==> config.mk <==
export PLATFORM = asap7
export DESIGN_NAME = motor_pwm_gen
export DESIGN_NICKNAME = d
export VERILOG_FILES = /design/src/rtl/motor_pwm_gen.sv
export SDC_FILE = /design/constraint.sdc
export NUM_CORES = 1
export LEC_CHECK = 0
export ABC_AREA = 1
export BUFFER_PORTS_ARGS = -buffer_cell BUFx3_ASAP7_75t_R
export CORE_ASPECT_RATIO = 0.7
export CORE_MARGIN = 2.5
export CORE_UTILIZATION = 44
export CORNER = BC
export CTS_CLUSTER_SIZE = 40
export DETAILED_ROUTE_END_ITERATION = 10
export PLACE_DENSITY = 0.73
export SLEW_MARGIN = 40
export SYNTH_ARGS = -nofsm -noshare
export SYNTH_HDL_FRONTEND = slang
export SYNTH_SLANG_ARGS = --single-unit
export TNS_END_PERCENT = 100
==> constraint.sdc <==
# times in ps, capacitances in fF
create_clock -name clk -period 319 [get_ports clk]
set_input_delay 63.8 -clock clk [delete_from_list [all_inputs] [get_ports clk]]
set_output_delay 63.8 -clock clk [all_outputs]
set_load 2 [all_outputs]
==> src/rtl/motor_pwm_gen.sv <==
// Per-motor PWM generator: ramp-limited duty, boundary-sampled speed/direction,
// and a brake -> dead-time -> flip sequence whenever the requested direction changes.
module motor_pwm_gen #(
    parameter int PRESCALE     = 4,
    parameter int RAMP_STEP    = 8,
    parameter int DEAD_PERIODS = 2
) (
    input  logic       clk,
    input  logic       rst_n,
    input  logic       enable,
    input  logic [7:0] duty_in,
    input  logic       dir_in,
    output logic       pwm_out,
    output logic       dir_out,
    output logic [6:0] duty_active,
    output logic       period_start,
    output logic       reversing
);
    localparam int PW = (PRESCALE > 1) ? $clog2(PRESCALE) : 1;
    localparam int DW = (DEAD_PERIODS > 1) ? $clog2(DEAD_PERIODS + 1) : 1;
    localparam logic [PW-1:0] PRESC_MAX = PW'(PRESCALE - 1);
    localparam logic [DW-1:0] DEAD_LOAD = DW'(DEAD_PERIODS);
    localparam logic [7:0]    STEP      = 8'(RAMP_STEP);
    localparam logic [6:0]    CNT_MAX   = 7'd126;

    typedef enum logic [1:0] {IDLE, RUN, BRAKE, DEAD} state_t;

    state_t        state;
    logic [PW-1:0] presc;
    logic [6:0]    pwm_cnt;
    logic [DW-1:0] dead_cnt;
    logic          pending_dir;
    logic          tick;
    logic          boundary;
    logic [7:0]    cur;
    logic [7:0]    tgt;
    logic [7:0]    ramp_val;
    logic [7:0]    brake_val;

    assign tick     = (presc == PRESC_MAX);
    assign boundary = tick && (pwm_cnt == CNT_MAX);
    assign cur      = {1'b0, duty_active};
    assign tgt      = duty_in & 8'h7F;

    // Move toward target by at most STEP; landing exactly on target avoids overshoot.
    always_comb begin
        brake_val = (cur > STEP) ? cur - STEP : 8'd0;
        if (tgt > cur)
            ramp_val = (tgt - cur > STEP) ? cur + STEP : tgt;
        else
            ramp_val = (cur - tgt > STEP) ? cur - STEP : tgt;
    end

    always_ff @(posedge clk or negedge rst_n) begin
        if (!rst_n) begin
            state        <= IDLE;
            presc        <= '0;
            pwm_cnt      <= '0;
            dead_cnt     <= '0;
            pending_dir  <= 1'b0;
            pwm_out      <= 1'b0;
            dir_out      <= 1'b0;
            duty_active  <= '0;
            period_start <= 1'b0;
            reversing    <= 1'b0;
        end else if (!enable) begin
            // dir_out is deliberately kept: the motor still turns the last applied way.
            state        <= IDLE;
            presc        <= '0;
            pwm_cnt      <= '0;
            dead_cnt     <= '0;
            pending_dir  <= 1'b0;
            pwm_out      <= 1'b0;
            duty_active  <= '0;
            period_start <= 1'b0;
            reversing    <= 1'b0;
        end else if (state == IDLE) begin
            state        <= RUN;
            presc        <= '0;
            pwm_cnt      <= '0;
            pwm_out      <= 1'b0;
            period_start <= 1'b0;
        end else begin
            period_start <= boundary;
            pwm_out      <= ((state == RUN) || (state == BRAKE)) && (pwm_cnt < duty_active);
            if (tick) begin
                presc   <= '0;
                pwm_cnt <= (pwm_cnt == CNT_MAX) ? 7'd0 : pwm_cnt + 7'd1;
            end else begin
                presc   <= presc + PW'(1);
            end
            if (boundary) begin
                case (state)
                    RUN: begin
                        if (dir_in != dir_out) begin
                            pending_dir <= dir_in;
                            reversing   <= 1'b1;
                            if (duty_active == 7'd0) begin
                                state    <= DEAD;
                                dead_cnt <= DEAD_LOAD;
                            end else begin
                                state       <= BRAKE;
                                duty_active <= brake_val[6:0];
                            end
                        end else begin
                            duty_active <= ramp_val[6:0];
                        end
                    end
                    BRAKE: begin
                        if (duty_active == 7'd0) begin
                            state    <= DEAD;
                            dead_cnt <= DEAD_LOAD;
                        end else begin
                            duty_active <= brake_val[6:0];
                        end
                    end
                    DEAD: begin
                        if (dead_cnt <= DW'(1)) begin
                            dead_cnt  <= '0;
                            dir_out   <= pending_dir;
                            state     <= RUN;
                            reversing <= 1'b0;
                        end else begin
                            dead_cnt <= dead_cnt - DW'(1);
                        end
                    end
                    default: ;
                endcase
            end
        end
    end
endmodule

-- Word-level counts from Yosys, hierarchy flattened
Cells that the tools add are included.
- bits in registers: 25
- latch bits: 0
- RAM bits: 0
- memory bits (read-only): 0
- input bits: 12
- output and inout bits: 11
- logic and storage cells: 103
- memories: 0
- $add $sub $neg: 7
- $mul: 0
- div/mod/pow operators: 0
- magnitude comparators: 6
- equal/unequal tests: 21
- shift operators: 0
- mux-type cells: 47
- bitwise operators: 1
- reductions and logical operators: 11
- operator list (operator ; count):
    7-bit 2-to-1 mux ; 13
    2-bit 2-to-1 mux ; 15
    8-bit by 4-bit greater-than comparator with 1-bit output, second input constant ; 2
    7-bit by 7-bit subtractor with 8-bit output ; 2
    1-bit 2-to-1 mux ; 15
    5-bit AND reduction ; 3
    7-bit one-hot mux with 2 select lines ; 1
    3-bit by 1-bit inequality test with 1-bit output, second input constant ; 4
    2-bit one-hot mux with 3 select lines ; 2
    4-bit by 3-bit inequality test with 1-bit output, second input constant ; 2
    4-bit AND reduction ; 2
    7-bit by 1-bit adder with 7-bit output, second input constant ; 1
    7-bit by 4-bit adder with 7-bit output, second input constant ; 1
    7-bit == test, second input constant ; 1
    7-bit by 4-bit greater-than comparator with 1-bit output, second input constant ; 1
    7-bit greater-than comparator ; 1
    7-bit logical NOT ; 1
    7-bit < comparator ; 1
    7-bit by 4-bit subtractor with 7-bit output, second input constant ; 1
    2-bit == test, second input constant ; 3
    2-bit by 1-bit inequality test with 1-bit output, second input constant ; 3
    5-bit by 1-bit inequality test with 1-bit output, second input constant ; 1
    4-bit by 1-bit inequality test with 1-bit output, second input constant ; 1
    4-bit inequality test, second input constant ; 1
    other kinds (14) ; 15

-- Logic depth before layout (Yosys ltp)
Gate-level depths: netlist of the first run.
- depth in word-level cells: 9
- gate-level depth with buffers: 16
- gate-level depth less buffers: 15

-- Worst setup path after synthesis of the first run
OpenSTA, ideal clock, no wires.
- path kind: input port to flip-flop
- from: input duty_in[5]
- to: register duty_active[0]
- setup time: 15.5 ps
- arrival time: 254.6 ps
- data required time: 303.5 ps
- slack: 48.9 ps
- stages on the path: 13
- buffers on the path: 0
- path through: XOR2x2 > NAND2x1 > OAI21x1 > AOI21x1 > INVx4 > OAI21x1 > NOR2x2 > NAND2x2 > NAND2x2 > INVx3 > NAND2x2 > OA21x2 > OAI21x1
- longest elaborated chain between the ends: 9
- elaborated cells on any way between the ends: 13
- classes of those cells: 2 x add/sub; 3 x order compare; 8 x mux
- ends and longest elaborated chain (item ; line ; RTL):
    start: declaration ; 11 ; input logic [7:0] duty_in,
    7-bit by 7-bit subtractor with 8-bit output, on equally long branches ; 51, 49 ;
    8-bit by 4-bit greater-than comparator with 1-bit output, on equally long branches ; 51, 49 ;
    7-bit 2-to-1 mux, on equally long branches ; 51, 49 ;
    7-bit 2-to-1 mux (*) ; 48 ; if (tgt > cur)
    7-bit 2-to-1 mux (*) ; 95 ; if (dir_in != dir_out) begin
    7-bit one-hot mux with 2 select lines (*) ; 93 ; case (state)
    7-bit 2-to-1 mux (*) ; 92 ; if (boundary) begin
    7-bit 2-to-1 mux (*) ; 77 ; end else if (state == IDLE) begin
    7-bit 2-to-1 mux (*) ; 66 ; end else if (!enable) begin
    end signal: assignment ; 103 ; duty_active <= brake_val[6:0];
    end signal: assignment ; 106 ; duty_active <= ramp_val[6:0];
    end signal: assignment ; 114 ; duty_active <= brake_val[6:0];
    end: declaration ; 15 ; output logic [6:0] duty_active,
Every way passes the cells marked *; elsewhere a longest branch is shown, timed or not. The select of a mux whose other input is x is not followed.
A chain may end at the register's enable or synchronous reset.

-- Final worst setup path of the first run
- from: register duty_active[2]
- to: register duty_active[2]
- longest elaborated chain between the ends: 9
- elaborated cells on any way between the ends: 19
- classes of those cells: 4 x add/sub; 4 x order compare; 10 x mux; 1 x reduce/logical
- ends and longest elaborated chain (item ; line):
    7-bit by 7-bit subtractor with 8-bit output, on equally long branches ; 51, 49
    8-bit by 4-bit greater-than comparator with 1-bit output, on equally long branches ; 51, 49
    7-bit 2-to-1 mux, on equally long branches ; 51, 49
    7-bit 2-to-1 mux ; 48
    7-bit 2-to-1 mux ; 95
    7-bit one-hot mux with 2 select lines (*) ; 93
    7-bit 2-to-1 mux (*) ; 92
    7-bit 2-to-1 mux (*) ; 77
    7-bit 2-to-1 mux (*) ; 66
Marked as above.

==> impl_metrics.json, run 1 <==
{
  "status": "finished clean",
  "clkTransAtPathRegs_ps": 20,
  "ios": 23,
  "post_drt_wl_per_cell_microns": 1.65,
  "rsz0062_at_grt": "no",
  "final_hold_viol_count": 0,
  "grt_pass1_vias": 2588,
  "relSlewSlack": 0.764,
  "via_per_inst": 6.30,
  "root_buffer": "BUFx4",
  "fmax_mhz": 3450,
  "final_cell_mix": "50 x INVx1, 45 x NOR2x1, 37 x NAND2x1, 32 x OAI21x1, 26 x BUFx3",
  "finClkSkew_ps": 2.78,
  "p_sw_frac": 0.520,
  "crit_required_ps": 348,
  "cts_tree": "built",
  "die_area_sq_um": 208,
  "clkLatencyLatePin_ps": 40,
  "grt_overflow": 0,
  "finalWirelength_microns": 714,
  "seqPwrFrac": 0.177,
  "cts_buffer_depth": 2,
  "multi_input_area_sq_um": 25.9,
  "grt_max_degree": 26,
  "ys_seq_elements": 25,
  "syn_area_sq_um": 38.7,
  "final_common_cell": "INVx1",
  "async_reset_ff_frac": 1.00,
  "setup.worst_path.start_class": "flop",
  "p_leak_nw": 24.6,
  "synth_ff_type": "DFFASRHQNx1",
  "dp_hpwl_microns": 624,
  "seq_area_frac_synth": 0.245,
  "rows": 28,
  "gp_congestion": 0.554,
  "cp.arrival_ps": 319,
  "p_switching_uw": 496,
  "tightest_slew_ps": 75.4,
  "slew_viol_final": 0,
  "hold_class": "in -> async",
  "grtUsageTotal": 0.0422,
  "pwr-share-comb": 0.758,
  "hold_slack_ps": 24.6,
  "htree_levels": 1,
  "ys_types": 33,
  "setup-tns-final_ps": 0,
  "drt_first_iter_violations": 26,
  "start_util": 0.461,
  "drive_gt1_frac": 0.261,
  "drc_errors": 0,
  "die_x_microns": 16.2,
  "antenna_cells": 0,
  "postSynthCellCount": 330,
  "timing.rr.start": "duty_active[2]",
  "cts.sinks": 25,
  "ir_worst_vdd_v": 0.00539,
  "setup_violations": 0,
  "seq_area_sq_um": 9.48,
  "powerDensity_nw_per_um2": 22100,
  "cts.repair.resized": 0,
  "portBuffers": 21,
  "dieHeight_microns": 12.9,
  "fill_cells": 445,
  "endpoint_kind": "flop",
  "core_sq_um": 84.1,
  "postCtsSetupRepairBufs": 0,
  "ys_warn_count": 1,
  "syn_avg_cell_area_sq_um": 0.117,
  "finalCritPeriodShare": 0.910,
  "cts-hold-fix-buffers": 0,
  "vias": 2722,
  "use_m4": 0.0148,
  "m2_usage": 0.105,
  "finalCriticalPeriod_ps": 290,
  "syn2layout_area_growth_pct": 11.4,
  "grt-busiest-layer": "M2",
  "p_int_uw": 458,
  "maxCapViolCount": 0,
  "groute.layer.m3.usage": 0.0797,
  "cts_buffers": 3,
  "crit_path_start": "duty_active[2]",
  "ant_nets": 0,
  "dr.pass1.iters": 3,
  "crit_type": "reg -> reg",
  "final_net_count": 389,
  "path_max_fanout": 8,
  "grt_pass1_wl_microns": 1200,
  "clockPowerShare": 0.065
}
[critical path, cell delays in order (launching register included)]
cell and delay (ps):
DFFASRHQNx1 67, NAND2x1 32, AOI21x1 14, INVx1 12, OAI21x1 15, AOI21x1 16, XOR2x2 28, NAND3x1 18
NAND2x2 21, INVx3 9, NAND2x2 9, AND2x4 18, NAND2x1 8, OAI21x1 7
[routing by layer]
| layer | up-vias | wire (microns) |
|---|---|---|
| M7 | - | 0 |
| M6 | 0 | 0 |
| M2 | 1495 | 325 |
| M3 | 90 | 324 |
| M5 | 0 | 12 |
| M1 | 1120 | - |
| M4 | 17 | 51 |
[cells in the mapped netlist (all sizes together), types with 8 or more instances]
cell type	n	area, sq um
NAND2	41	3.82
INV	53	2.41
AO21	13	1.14
AND2	18	1.63
OAI21	32	3.73
OA21	11	1.12
NOR2	49	4.52
AND3	13	1.14
DFFASRHQN	25	9.48
XOR2	16	2.57
BUF	8	0.904
AOI21	25	2.92
[layout make-up]
cell class / count / share of cell area
clock buffers: 4 / 0.00878
repair buffers: 26 / 0.0527
flip-flops and latches: 25 / 0.220
multi-input cells: 243 / 0.600
well taps: 56 / 0.0378
tie cells: 25 / 0.0253
inverters: 53 / 0.0557
[kinds of logic (layout without fill, tap and decap cells)]
kind of cell,count (synthesis),count (layout),synth area share
xor+xnor,20,20,0.0828
compound gates,90,90,0.261
buf+inv,61,83,0.0854
simple gates,129,129,0.312
flops,25,25,0.245
other cells,1,25,0.00113
fa+ha+maj,4,4,0.0135
[state kept, by name, summed over array words and instances (netlist names)]
signal / cells
pwm_cnt: 7
pwm_out: 1
pending_dir: 1
dir_out: 1
presc: 2
period_start: 1
reversing: 1
duty_active: 7
dead_cnt: 2
state: 2
[path summary, 6_finish.rpt]
path	slack, ps	end	cells after the start
setup reg to reg	29	duty_active[2]	13
hold / removal	25	pwm_cnt[1]	1
min in group clk	40	period_start	2
max in group asynchronous	279	state[1]	1
setup / recovery	29	duty_active[2]	13
hold reg to reg	40	presc[1]	1
[through the flow]
step                      total power, mW   util  worst slack, ps  area, sq um  instances
after floorplan                     0.820      -             48.9         39.8        354
after global placement              0.888  0.509             24.9         42.8        428
after global routing                0.997  0.513             17.8         43.2        432
after detailed placement            0.896  0.509             22.3         42.8        428
final                               0.954  0.513             28.7         43.2        432
after CTS                           0.958  0.513             29.5         43.2        432
[power by group through the flow]
stage / clock network [mW] / registers [mW] / logic, mW
after floorplan: 0 / 0.153 / 0.667
after global routing: 0.0667 / 0.172 / 0.758
after detailed placement: 0 / 0.172 / 0.724
after global placement: 0 / 0.171 / 0.717
final: 0.0618 / 0.169 / 0.723
after CTS: 0.0628 / 0.169 / 0.725
(Power assumes the default switching activity.)
==> run 2, diff against run 1 <==
--- a/config.mk
+++ b/config.mk
@@ -8,12 +8,12 @@
 export ABC_AREA = 1
 export BUFFER_PORTS_ARGS = -buffer_cell BUFx3_ASAP7_75t_R
 export CORE_ASPECT_RATIO = 0.7
-export CORE_MARGIN = 2.5
-export CORE_UTILIZATION = 44
+export CORE_MARGIN = 1.2
+export CORE_UTILIZATION = 61
 export CORNER = BC
 export CTS_CLUSTER_SIZE = 40
 export DETAILED_ROUTE_END_ITERATION = 10
-export PLACE_DENSITY = 0.73
+export PLACE_DENSITY = 0.93
 export SLEW_MARGIN = 40
 export SYNTH_ARGS = -nofsm -noshare
 export SYNTH_HDL_FRONTEND = slang
==> impl_metrics.json, run 2 (synthesized netlist as in run 1, its figures left out) <==
{
  "status": "finished clean",
  "setup_violations": 0,
  "timing.critical_path.buf_inv": 2,
  "relSlewSlack": 0.770,
  "vias": 2830,
  "finalCriticalPeriod_ps": 296,
  "grt_pass1_vias": 2592,
  "slowest_delay_ps": 70,
  "start_util": 0.633,
  "finClkSkew_ps": 3.32,
  "cts_tree": "built",
  "portBuffers": 21,
  "postCtsSetupRepairBufs": 0,
  "cts.repair.resized": 0,
  "setup-tns-final_ps": 0,
  "rr_endpoint": "duty_active[1]",
  "dieHeight_microns": 9.07,
  "timing.rr.start": "duty_active[2]",
  "syn2layout_area_growth_pct": 10.4,
  "antenna_cells": 0,
  "fin_ws_ps": 22.8,
  "crit_type": "reg -> reg",
  "die_area_sq_um": 108,
  "drt-m2-wl_microns": 273,
  "place_inst": 419,
  "wl_m4_microns": 79,
  "finalNonFillerCells": 423,
  "fin_util": 0.698,
  "cts_buffer_depth": 2,
  "post_drt_wl_per_cell_microns": 1.63,
  "p_leak_nw": 24.4,
  "die_x_microns": 11.9,
  "route.m3.wl_microns": 329,
  "cts.sinks": 25,
  "cp_top_family": "simple AND/OR/NAND/NOR gates",
  "path_depth": 13,
  "dr.pass1.iters": 4,
  "cp_cell_sequence": "NAND2x1, AOI21x1, INVx1, OAI21x1, AOI21x1, XOR2x2, NAND3x1, NAND2x2, INVx3, NAND2x2, AND2x4, NAND2x1, OAI21x1",
  "drt_first_iter_violations": 55,
  "fin_area_sq_um": 42.8,
  "htree_levels": 1,
  "grt_pass1_wl_microns": 1190,
  "slew_viol_final": 0,
  "clkTransAtPathRegs_ps": 29,
  "final_cell_mix": "50 x INVx1, 45 x NOR2x1, 37 x NAND2x1, 32 x OAI21x1",
  "finalCritPeriodShare": 0.928,
  "finalWirelength_microns": 691,
  "grtUsageTotal": 0.0836,
  "cp_slowest_cell": "DFFASRHQNx1",
  "postPlaceCellArea_sq_um": 42.5,
  "path_max_fanout": 8,
  "clkLatencyLatePin_ps": 37,
  "crit_required_ps": 345,
  "root_buffer": "BUFx2",
  "rows": 24,
  "hold_class": "in -> async",
  "drc_errors": 0,
  "endpoint_kind": "flop",
  "core_sq_um": 61.2,
  "grt_max_degree": 26,
  "final_net_count": 388,
  "drive_gt1_frac": 0.259,
  "fmax_mhz": 3380,
  "gp_congestion": 0.578,
  "cts-hold-fix-buffers": 0,
  "ir_worst_vdd_v": 0.00508,
  "final_hold_viol_count": 0,
  "cts_buffers": 3,
  "ios": 23,
  "final_common_cell": "INVx1",
  "dp_hpwl_microns": 598,
  "rr_worst_depth": 13,
  "tightest_slew_ps": 73.7,
  "hold_slack_ps": 26.9,
  "top_regs": "duty_active (7), pwm_cnt (7)",
  "cp.arrival_ps": 322,
  "ant_nets": 0,
  "rsz0062_at_grt": "no",
  "powerDensity_nw_per_um2": 22100,
  "maxCapViolCount": 0,
  "pre_cts_slack_ps": 22.8,
  "setup.worst_path.start_class": "flop",
  "via_per_inst": 6.69,
  "total_power_uw": 943,
  "grt_overflow": 0,
  "reg2reg_slack_ps": 23
}
==> run 2: layout make-up <==
cell class | count | area, sq um
Fill cell | 306 | 18.5
Timing Repair Buffer | 25 | 2.19
Sequential cell | 25 | 9.48
Inverter | 53 | 2.41
Tap cell | 48 | 1.40
Tie cell | 25 | 1.09
Clock buffer | 4 | 0.292
Multi-Input combinational cell | 243 | 25.9
==> run 2: where the power goes <==
group          total [mW]  internal (mW)  leakage, nW  switching (mW)
sequential          0.174          0.130         2.62          0.0446
combinational       0.718          0.299         21.6           0.419
clock              0.0508         0.0169        0.174          0.0339
total               0.943          0.445         24.4           0.498
==> run 2: how the worst max path moves through the flow <==
stage / endpoint / slack (ps) / from
5_1_grt: duty_active[0] / 14 / duty_active[2]
6_report: duty_active[1] / 23 / duty_active[2]
4_1_cts: duty_active[1] / 27 / duty_active[2]
3_5_place_dp: duty_active[0] / 23 / duty_in[3]
3_3_place_gp: duty_active[2] / 26 / duty_in[3]
2_1_floorplan: duty_active[0] / 49 / duty_in[5]
==> run 2: worst reg2reg max path: stages, from the launching register on <==
cell and delay, ps:
DFFASRHQNx1 70, NAND2x1 34, AOI21x1 15, INVx1 12
OAI21x1 15, AOI21x1 16, XOR2x2 28, NAND3x1 19
NAND2x2 24, INVx3 10, NAND2x2 9, AND2x4 18
NAND2x1 9, OAI21x1 7
==> run 2: per-layer routing <==
layer,track usage,vias to the layer above,part of all wire
M6,0,0,0
M5,0.00564,0,0.012
M2,0.207,1526,0.40
M1,-,1118,-
M4,0.0226,18,0.11
M7,0,-,0
M3,0.167,168,0.48
==> run 3, diff against run 2 <==
--- a/config.mk
+++ b/config.mk
@@ -14,6 +14,7 @@
 export CTS_CLUSTER_SIZE = 40
 export DETAILED_ROUTE_END_ITERATION = 10
 export PLACE_DENSITY = 0.93
+export RECOVER_POWER = 25
 export SLEW_MARGIN = 40
 export SYNTH_ARGS = -nofsm -noshare
 export SYNTH_HDL_FRONTEND = slang
==> impl_metrics.json, run 3 (synthesized netlist as in run 1, its figures left out) <==
{
  "status": "finished clean",
  "relSlewSlack": 0.744,
  "setup_violations": 0,
  "endpoint_kind": "flop",
  "drt_first_iter_violations": 55,
  "grt_pass1_vias": 2592,
  "grtUsageTotal": 0.0836,
  "dr.pass1.iters": 4,
  "dp_hpwl_microns": 598,
  "total_power_uw": 943,
  "cts_buffers": 3,
  "drc_errors": 0,
  "crit_path_start": "duty_active[2]",
  "ir_worst_vdd_v": 0.00508,
  "powerDensity_nw_per_um2": 22100,
  "antenna_cells": 0,
  "maxCapViolCount": 0,
  "fill_cells": 305,
  "postCtsSetupRepairBufs": 0,
  "htree_levels": 1,
  "root_buffer": "BUFx2",
  "cts.repair.resized": 0,
  "reg2reg_slack_ps": 23,
  "final_hold_viol_count": 0,
  "cp.arrival_ps": 322,
  "syn2layout_area_growth_pct": 10.4,
  "ios": 23,
  "gp_congestion": 0.578,
  "tightest_slew_ps": 82.1,
  "p_leak_nw": 24.4,
  "path_max_fanout": 8,
  "finalWirelength_microns": 691,
  "fin_util": 0.698,
  "final_common_cell": "INVx1",
  "final_net_count": 388,
  "timing.rr.start": "duty_active[2]",
  "setup.worst_path.start_class": "flop",
  "post_drt_wl_per_cell_microns": 1.63,
  "rr_worst_depth": 13,
  "finClkSkew_ps": 3.31,
  "top_regs": "duty_active (7), pwm_cnt (7)",
  "slew_viol_final": 0,
  "core_sq_um": 61.2,
  "final_cell_mix": "50 x INVx1, 45 x NOR2x1, 37 x NAND2x1, 32 x OAI21x1",
  "cts_tree": "built",
  "hold_class": "in -> async",
  "cts_buffer_depth": 2,
  "setup-tns-final_ps": 0,
  "die_area_sq_um": 108,
  "clkLatencyLatePin_ps": 37,
  "rows": 24,
  "rr_endpoint": "duty_active[1]",
  "crit_required_ps": 345,
  "cts-hold-fix-buffers": 0,
  "drive_gt1_frac": 0.259,
  "cts.sinks": 25,
  "die_x_microns": 11.9,
  "crit_end": "duty_active[1]",
  "grt_max_degree": 26,
  "finalCritPeriodShare": 0.928,
  "crit_type": "reg -> reg",
  "via_per_inst": 6.69,
  "grt_pass1_wl_microns": 1190,
  "rsz0062_at_grt": "no",
  "vias": 2830,
  "ant_nets": 0,
  "portBuffers": 21,
  "fmax_mhz": 3380,
  "finalCriticalPeriod_ps": 296,
  "dieHeight_microns": 9.07,
  "start_util": 0.633,
  "clkTransAtPathRegs_ps": 29,
  "grt_overflow": 0
}
-- run 3: changes by cell type in the layout (fill, tap and decap cells not counted) --
cell | before | now
BUFx3 | 25 | 24
BUFx2 | 4 | 5
-- run 3: how the worst min path moves through the flow --
| stage | start | end | slack (ps) | depth (start not counted) |
|---|---|---|---|---|
| 3_3_place_gp | presc[1] | presc[1] | 39 | 1 |
| 5_1_grt | rst_n | pwm_cnt[0] | 33 | 1 |
| 3_5_place_dp | presc[1] | presc[1] | 39 | 1 |
| 4_1_cts | rst_n | pwm_cnt[0] | 28 | 1 |
| 2_1_floorplan | presc[1] | presc[1] | 38 | 1 |
| 6_report | rst_n | pwm_cnt[3] | 34 | 1 |
-- run 3: power breakdown --
| part | switching [mW] | internal (mW) | total (mW) | leakage [nW] |
|---|---|---|---|---|
| clock | 0.0339 | 0.0169 | 0.0508 | 0.174 |
| sequential | 0.0446 | 0.130 | 0.174 | 2.62 |
| combinational | 0.419 | 0.299 | 0.718 | 21.6 |
| total | 0.498 | 0.445 | 0.943 | 24.4 |
-- run 3: critical path, cell delays in order, from the launching register on --
cell and delay [ps]:
DFFASRHQNx1 70, NAND2x1 32, AOI21x1 14, INVx1 12
OAI21x1 15, AOI21x1 16, XOR2x2 27, NAND3x1 19
NAND2x2 23, INVx3 9, NAND2x2 9, AND2x4 18
NAND2x1 8, OAI21x1 6
-- run 3: per-stage QoR --
step | area (sq um) | setup WS, ps | hold WS, ps | cells
after floorplan | 39.8 | 48.9 | 37.7 | 354
after global routing | 42.7 | 14.0 | 33.4 | 423
after CTS | 42.8 | 27.5 | 27.7 | 423
after global placement | 42.5 | 26.0 | 38.6 | 419
final | 42.7 | 22.8 | 33.7 | 423
after detailed placement | 42.5 | 22.8 | 39.2 | 419
-- run 3: routing by layer --
metal | wire [microns] | GRT usage
M7 | 0 | 0
M6 | 0 | 0
M5 | 8 | 0.00564
M4 | 79 | 0.0226
M3 | 329 | 0.167
M2 | 273 | 0.207
-- run 3: cell type report --
type                       instances  area, sq um  area share
clock buffer                       4        0.292     0.00682
inverter                          53         2.41      0.0563
multi-input combinational        243         25.9       0.606
sequential                        25         9.48       0.222
tap                               48         1.40      0.0327
tie                               25         1.09      0.0256
timing repair buffer              25         2.17      0.0508
